[src/rtl/if_id_queue.sv]
// Fetch-to-decode instruction queue: a DEPTH-entry FIFO of {instr, pc} with flush.
// Optional IFQ_BYPASS_EN macro adds a zero-latency path from fetch to decode when empty.
module if_id_queue #(
   parameter int WIDTH = 32,
   parameter int DEPTH = 4
) (
   input  logic                     clk,
   input  logic                     reset,
   input  logic                     in_valid,
   input  logic [WIDTH-1:0]         in_instr,
   input  logic [WIDTH-1:0]         in_pc,
   output logic                     in_ready,
   input  logic                     flush,
   output logic                     out_valid,
   output logic [WIDTH-1:0]         out_instr,
   output logic [WIDTH-1:0]         out_pc,
   input  logic                     out_ready,
   output logic [$clog2(DEPTH):0]   count
);

   localparam int PTR_W = $clog2(DEPTH);
   localparam int CNT_W = PTR_W + 1;
   localparam logic [WIDTH-1:0] NOP = WIDTH'(32'h0000_0013);

   logic [WIDTH-1:0] instr_mem_q [DEPTH];
   logic [WIDTH-1:0] pc_mem_q    [DEPTH];

   logic [PTR_W-1:0] wr_ptr_q, wr_ptr_d;
   logic [PTR_W-1:0] rd_ptr_q, rd_ptr_d;
   logic [CNT_W-1:0] count_q,  count_d;

   logic empty;
   logic full;
   logic push;
   logic pop;
   logic bypass_take;
   logic wr_en;
   logic rd_en;

   assign empty    = (count_q == '0);
   assign full     = (count_q == CNT_W'(DEPTH));
   assign in_ready = !full;
   assign count    = count_q;

   // Head presentation; the stored head is only exposed while the queue holds entries.
   always_comb begin
      // NOTE: every combinational output gets a default first so no latch is inferred.
      out_valid = !empty;
      out_instr = NOP;
      out_pc    = '0;
      if (!empty) begin
         out_instr = instr_mem_q[rd_ptr_q];
         out_pc    = pc_mem_q[rd_ptr_q];
      end
`ifdef IFQ_BYPASS_EN
      if (empty && !flush && reset) begin
         out_valid = in_valid;
         if (in_valid) begin
            out_instr = in_instr;
            out_pc    = in_pc;
         end
      end
`endif
   end

   assign push = in_valid && in_ready && !flush;
   assign pop  = out_valid && out_ready && !flush;

`ifdef IFQ_BYPASS_EN
   // An instruction handed straight to decode never occupies an entry.
   assign bypass_take = empty && push && pop;
`else
   assign bypass_take = 1'b0;
`endif

   assign wr_en = push && !bypass_take;
   assign rd_en = pop  && !bypass_take;

   always_comb begin
      wr_ptr_d = wr_ptr_q;
      rd_ptr_d = rd_ptr_q;
      count_d  = count_q;
      if (flush) begin
         wr_ptr_d = '0;
         rd_ptr_d = '0;
         count_d  = '0;
      end else begin
         if (wr_en) wr_ptr_d = wr_ptr_q + 1'b1;
         if (rd_en) rd_ptr_d = rd_ptr_q + 1'b1;
         unique case ({wr_en, rd_en})
            2'b10:   count_d = count_q + 1'b1;
            2'b01:   count_d = count_q - 1'b1;
            default: count_d = count_q;
         endcase
      end
   end

   always_ff @(posedge clk or negedge reset) begin
      if (!reset) begin
         // NOTE: sequential state uses non-blocking assignments so every register samples pre-edge values.
         wr_ptr_q <= '0;
         rd_ptr_q <= '0;
         count_q  <= '0;
      end else begin
         wr_ptr_q <= wr_ptr_d;
         rd_ptr_q <= rd_ptr_d;
         count_q  <= count_d;
      end
   end

   // NOTE: the storage array is deliberately not reset; entries are unobservable while count is 0.
   always_ff @(posedge clk) begin
      if (wr_en) begin
         instr_mem_q[wr_ptr_q] <= in_instr;
         pc_mem_q[wr_ptr_q]    <= in_pc;
      end
   end

endmodule

[config.mk]
export PLATFORM = ihp-sg13g2
export DESIGN_NAME = if_id_queue
export DESIGN_NICKNAME = d
export VERILOG_FILES = /design/src/rtl/if_id_queue.sv
export SDC_FILE = /design/constraint.sdc
export NUM_CORES = 1
export LEC_CHECK = 0
export ABC_AREA = 0
export CAP_MARGIN = 20
export CELL_PAD_IN_SITES_DETAIL_PLACEMENT = 0
export CELL_PAD_IN_SITES_GLOBAL_PLACEMENT = 2
export CORE_MARGIN = 20
export CORE_UTILIZATION = 53
export CTS_BUF_LIST = sg13g2_buf_4 sg13g2_buf_8
export DETAILED_ROUTE_END_ITERATION = 7
export DONT_BUFFER_PORTS = 1
export PLACE_DENSITY = 0.89
export RECOVER_POWER = 50
export SYNTH_ARGS = -nofsm -noshare
export SYNTH_HDL_FRONTEND = slang
export SYNTH_SLANG_ARGS = --single-unit
export TNS_END_PERCENT = 1
[constraint.sdc]
create_clock -name clk -period 1.83 [get_ports clk]
set_input_delay 0.183 -clock clk [delete_from_list [all_inputs] [get_ports clk]]
set_output_delay 0.183 -clock clk [all_outputs]
set_load 0.02 [all_outputs]
==> metrics.txt, run 1 <==
status completed; Initial Utilization 54.59%; synth warn 1; RSZ-0062 raised after global routing false; Post-Syn Instances 748; die area 0.06047 mm2; worst skew pair latency 280 ps; postcts setup bufs 0; clk buf depth 3; Post-DP Area 0.02368 mm2; DRC 0; worst reg2reg path endpoint instr_mem_q[2][16]$_DFFE_PP_; Setup crit start kind flip-flop; switch share 16.53%; flops & latches, synth 263; clock sink count 263; final hold violations 0; fmax 0.6245 GHz; Wirelength per Cell 32.28 um; footprint of the multi-input gates 0.008098 mm2; RePlAce Congestion 0.5348; area delta synth->final 14.60%; top layer in use Metal4; Seq/Total Area, Yosys 57.34%; Overflow after GRT 0; Worst R2R Setup Slack 230 ps; Psw 2.560 mW; clock share of power 21.9%; pin count of the biggest net entering global routing 10; setup tns final 0 ps; Min-Delay Endpoint pc_mem_q[3][27]$_DFFE_PP_; vias in the first global route 7211; worst slew pin tran 499.8 ps; period utilisation layout 87.51%; commonest non-fill, non-tap cell in the layout dfrbpq_1; first-pass GRT wire length 54.58 mm; nets 1206; Worst VDD drop 0.01051 V; first-pass iteration count of the detailed router 4; CTS tree built; Worst R2R Start count[0]$_DFFE_PN0P_; number of fillers in the final layout 1892; number of max-cap violations 0; Final setup viols 0; Inserted Diodes 0; Worst Hold Class in2reg; CORE AREA 0.04116 mm2; via count 6493; aggregate global-route resource usage 7.841%; vias per inst 5.681; commonest cells after routing, fill and taps aside 263 x dfrbpq_1, 256 x tiehi, 253 x mux2_1, 64 x mux4_1, 61 x and2_1; worst reg2reg path depth 6; Max Slew Vio Count 0; DR iter-0 viols 252; average cell area after synthesis 30.04 um2; die width 245.9 um; Reg area 0.01288 mm2; Metal2 WL 19.59 mm; row cnt 53; layout cell share with drive strength beyond 1 7.349%; Seq pwr share 65.9%; crit end category flip-flop; critical path type reg2reg; Internal Power 12.92 mW; clk_skew 8.465 ps; Root Buffer buf_8; relative slew slack 80.07%; Combinational Power Share 12.2%; H-tree levels 3; antenna violations before repair 0; number of port buffers 0; design area 0.02575 mm2; Top Ports 138; WL Metal4 231 um; static leakage 1149 nW; Tapcell Cnt 0; crit path max fanout 8; Final min period 1601 ps; worst hold path depth 1; Worst-path clk slew 30 ps; HPWL after DPL 27.29 mm; clock buffer count from CTS 42; top_reg_cell synth dfrbpq_1; Critical Path AT 1760 ps; die height 245.9 um; Mapped Area 0.02247 mm2; Critical Path RT 1990 ps; Metal3 routed WL 17.07 mm; routed wire length 36.89 mm; hold path startpoint in_pc[27]; PwrDens 601.4 mW/mm2; number of max-fanout violations in the final report 0; Synth cell types 34; Final ANT Viol Nets 0
==> power groups by stage <==
stage	Clock (mW)	Combinational [mW]	Sequential [mW]
after detailed placement	0	1.80	10.3
after global routing	3.65	2.05	10.3
after CTS	3.44	1.82	10.2
after global placement	0	1.76	10.3
final	3.39	1.88	10.2
after floorplan	0	1.64	10.1
==> worst max-delay path, cell delays in order (launching register included) <==
cell      delay (ps)
dfrbpq_1         220
nor2_1            90
nand2_1          160
nand4_1          480
buf_2            270
buf_8            130
mux2_1           140
==> stage by stage <==
stage	util [%]	total power [mW]	worst slack (ps)	hold slack [ps]	std cells
2_1_floorplan	-	11.73	704.7	280.0	1003
4_1_cts	60.43	15.49	176.2	3.847	1087
3_5_place_dp	57.53	12.10	284.8	252.3	1035
6_report	62.56	15.49	228.6	28.19	1143
3_3_place_gp	57.53	12.05	350.9	250.6	1035
5_1_grt	62.56	16.03	77.41	0.04061	1143
==> routing by layer <==
metal / vias up / GRT usage, %
Metal3: 26 / 13.28
Metal4: 0 / 0
Metal5: - / 0
Metal1: 3556 / -
Metal2: 2911 / 18.60
==> flip-flops by register name (all words and copies together) (netlist names) <==
name,cells
count,3
rd_ptr_q,2
wr_ptr_q,2
pc_mem_q,128
instr_mem_q,128
==> Yosys cell counts (3+ instances only) <==
cell,instances,area [um2]
and2_1,61,553.4
mux4_1,64,2439
a21oi_1,4,36.29
buf_16,20,907.2
dfrbpq_1,263,12880
buf_1,4,29.03
nand2_1,5,36.29
buf_8,15,353.8
or2_1,3,27.22
mux2_1,253,4590
buf_2,14,127.0
mux2_2,5,99.79
nor2_1,5,36.29
==> worst max-delay path by stage <==
stage / slack, ps / depth (start not counted) / start / to
after floorplan: 700 / 7 / count[0]$_DFFE_PN0P_ / instr_mem_q[3][0]$_DFFE_PP_
after global placement: 350 / 6 / count[0]$_DFFE_PN0P_ / instr_mem_q[2][9]$_DFFE_PP_
after detailed placement: 280 / 6 / count[0]$_DFFE_PN0P_ / instr_mem_q[3][10]$_DFFE_PP_
after CTS: 180 / 3 / rd_ptr_q[0]$_DFFE_PN0P_ / out_pc[13]
after global routing: 80 / 6 / count[0]$_DFFE_PN0P_ / pc_mem_q[3][5]$_DFFE_PP_
final: 230 / 6 / count[0]$_DFFE_PN0P_ / instr_mem_q[2][16]$_DFFE_PP_
==> cell type report <==
class,count,area share [%]
Multi-Input combinational cell,426,31.45
Clock buffer,49,4.488
Timing Repair Buffer,145,6.722
Inverter,3,0.07046
Clock inverter,1,0.02114
Tie cell,256,7.215
Sequential cell,263,50.04
==> logic make-up after synthesis <==
family          Yosys count  share of synthesized area, %
mux                     322                         31.73
compound gates            8                        0.3714
buf+inv                  58                         6.516
other cells               1                       0.03230
simple gates             94                         3.884
xor+xnor                  2                        0.1292
flops                   263                         57.34
==> repair_timing <==
action,in CTS,in global routing
hold buffers,2,56
resized for setup,0,0
endpoints found under the hold margin,12,103
Power figures use the tool's default switching activity.
==> run 2, diff against run 1 <==
Settings changed: ABC_AREA 0 to 1, CORE_UTILIZATION 53 to 46, PLACE_DENSITY 0.89 to unset, PLACE_DENSITY_LB_ADDON set to 0.1.
==> run 2 against run 1 <==
Register-to-register slack got worse by 40 ps. Routed wire length increased by 19%. Die area grew 16%. Critical endpoint is now out_instr[12]. Highest routed layer unchanged.
==> metrics.txt, run 2 <==
top_reg_cell synth dfrbpq_1 (unchanged); die height 264.9 um (was 245.9 um); postcts setup bufs 0 (unchanged); crit end category output port (was flip-flop); final hold slack 51.78 ps (was 28.19 ps); PwrDens 716.9 mW/mm2 (was 601.4 mW/mm2); Max Slew Vio Count 0 (unchanged); number of max-cap violations 0 (unchanged); via count 10040 (was 6493); CTS tree built (unchanged); number of port buffers 0 (unchanged); fmax 0.6024 GHz (was 0.6245 GHz); area delta synth->final 14.15% (was 14.60%); Final setup viols 0 (unchanged); Inserted Diodes 0 (unchanged); Worst Hold Class in2reg (unchanged); most common cell in the netlist o21ai_1 (was dfrbpq_1); CORE AREA 0.04925 mm2 (was 0.04116 mm2); worst skew pair latency 290 ps (was 280 ps); Root Buffer buf_8 (unchanged); die width 264.9 um (was 245.9 um); commonest non-fill, non-tap cell in the layout o21ai_1 (was dfrbpq_1); Critical Path RT 1650 ps (was 1990 ps); clk buf depth 3 (unchanged); Yosys top cell area share 55.36% (was 57.34%); Worst VDD drop 0.01325 V (was 0.01051 V); row cnt 58 (was 53); Mapped Area 0.02327 mm2 (was 0.02247 mm2); critical path type reg2out (was reg2reg); Final min period 1660 ps (was 1601 ps); first-pass iteration count of the detailed router 4 (unchanged); fin util 53.94% (was 62.56%); Initial Utilization 47.26% (was 54.59%); Final ANT Viol Nets 0 (unchanged); crit path max fanout 8 (unchanged); vias per inst 5.361 (was 5.681); HPWL after DPL 33.98 mm (was 27.29 mm); Overflow after GRT 0 (unchanged); layout cell share with drive strength beyond 1 6.300% (was 7.349%); final hold violations 0 (unchanged); Critical Path AT 1480 ps (was 1760 ps); nets 1936 (was 1206); relative slew slack 85.59% (was 80.07%); clk_skew 7.922 ps (was 8.465 ps); average cell area after synthesis 16.12 um2 (was 30.04 um2); Post-Syn Instances 1444 (was 748); die area 0.07019 mm2 (was 0.06047 mm2); number of fillers in the final layout 2863 (was 1892); top cell type by total area after synthesis dfrbpq_1 (unchanged); antenna violations before repair 0 (unchanged); DR iter-0 viols 355 (was 252); flops & latches, synth 263 (unchanged); Post-synth top cells 326 x o21ai_1, 268 x nand2_1, 263 x dfrbpq_1 (was 263 x dfrbpq_1, 253 x mux2_1, 64 x mux4_1); static leakage 1530 nW (was 1149 nW); DRC 0 (unchanged); Top Ports 138 (unchanged); Metal3 routed WL 19.73 mm (was 17.07 mm); Setup crit start kind flip-flop (unchanged); H-tree levels 3 (unchanged); Metal2 WL 23.79 mm (was 19.59 mm); Seq/Total Area, Yosys 55.36% (was 57.34%); first-pass GRT wire length 67.44 mm (was 54.58 mm); aggregate global-route resource usage 8.115% (was 7.841%); period utilisation layout 90.72% (was 87.51%); pin count of the biggest net entering global routing 9 (was 10); clock buffer count from CTS 42 (unchanged); RSZ-0062 raised after global routing false (unchanged); commonest cells after routing, fill and taps aside 326 x o21ai_1, 272 x nand2_1, 263 x dfrbpq_1, 256 x tiehi, 166 x buf_1 (was 263 x dfrbpq_1, 256 x tiehi, 253 x mux2_1, 64 x mux4_1, 61 x and2_1); Tapcell Cnt 0 (unchanged); clock sink count 263 (unchanged); Synth cell types 24 (was 34); status completed (unchanged); vias in the first global route 10310 (was 7211); routed wire length 43.97 mm (was 36.89 mm); WL Metal4 450 um (was 231 um); Synth area leaders dfrbpq_1 55%, o21ai_1 13%, nand2_1 8.4% (was dfrbpq_1 57%, mux2_1 20%, mux4_1 11%); Wirelength per Cell 23.47 um (was 32.28 um); worst slew pin tran 361.4 ps (was 499.8 ps); setup tns final 0 ps (unchanged); number of max-fanout violations in the final report 0 (unchanged); Worst-path clk slew 30 ps (about the same); RePlAce Congestion 0.5080 (was 0.5348); synth warn 1 (unchanged)
==> run 2: cell count changes in the layout (fill, tap and decap cells not counted), moves of 121 or more <==
cell | previous run | this run
o21ai_1 | 2 | 326
nand2_1 | 7 | 272
mux2_1 | 253 | 0
inv_1 | 3 | 137
a21oi_1 | 5 | 132
nand2b_1 | 1 | 122
==> run 2: path summary, 6_finish.rpt <==
kind | start | end | slack, ps | cells after the start
min in group asynchronous | reset | wr_ptr_q[1]$_DFFE_PN0P_ | 580 | 1
min | flush | wr_ptr_q[0]$_DFFE_PN0P_ | 50 | 3
min reg2reg | instr_mem_q[1][27]$_DFFE_PP_ | instr_mem_q[1][27]$_DFFE_PP_ | 280 | 2
max | rd_ptr_q[0]$_DFFE_PN0P_ | out_instr[12] | 170 | 8
max reg2reg | count[0]$_DFFE_PN0P_ | pc_mem_q[1][17]$_DFFE_PP_ | 190 | 10
max in group asynchronous | reset | rd_ptr_q[1]$_DFFE_PN0P_ | 1220 | 1
==> run 2: metal layers <==
metal | global-route usage (%) | up-vias | share of wire [%]
Metal1 | - | 5526 | -
Metal3 | 13.44 | 86 | 45
Metal5 | 0 | - | 0
Metal2 | 19.63 | 4430 | 54
Metal4 | 0 | 0 | 1.0
==> run 2: layout make-up <==
| class | count | area [um2] | area share [%] |
|---|---|---|---|
| Timing Repair Buffer | 233 | 1911 | 7.192 |
| Clock inverter | 1 | 5.443 | 0.02049 |
| Inverter | 138 | 754.8 | 2.841 |
| Sequential cell | 263 | 12880 | 48.50 |
| Clock buffer | 49 | 1156 | 4.350 |
| Multi-Input combinational cell | 933 | 7998 | 30.11 |
| Tie cell | 256 | 1858 | 6.994 |
==> run 2: through the flow <==
stage                     setup slack [ps]  area, um2  cells  total power, mW
after floorplan                      684.2      25120   1699            14.22
after global placement               395.5      25460   1821            15.65
after detailed placement             340.6      25460   1821            15.75
after CTS                            18.54      26650   1873            19.23
after global routing                 6.693      26570   1873            20.06
final                                169.9      26570   1873            19.05
==> run 2: worst max-delay path, cell delays in order (launching register included) <==
cell	delay, ps
dfrbpq_1	280
inv_2	160
buf_8	120
buf_2	110
buf_1	160
a21oi_1	100
o21ai_1	60
a21oi_1	80
buf_2	120
==> run 2: what timing repair did <==
item,CTS,global route
hold buffers,2,0
endpoints found under the setup margin,0,38
endpoints found under the hold margin,8,0
resized for setup,0,4
==> run 2: logic make-up after synthesis <==
family | count (synthesis) | synth area share, %
AOI/OAI and AO/OA | 462 | 18.08
buffers and inverters | 247 | 10.18
and+or+nand+nor | 470 | 16.29
xor gates and xnor gates | 1 | 0.06237
DFF | 263 | 55.36
other | 1 | 0.03118
==> run 2: power breakdown <==
group	switching [mW]	total, mW	internal [mW]
sequential	0.626	11.1	10.5
clock	1.49	3.46	1.97
combinational	2.71	4.45	1.74
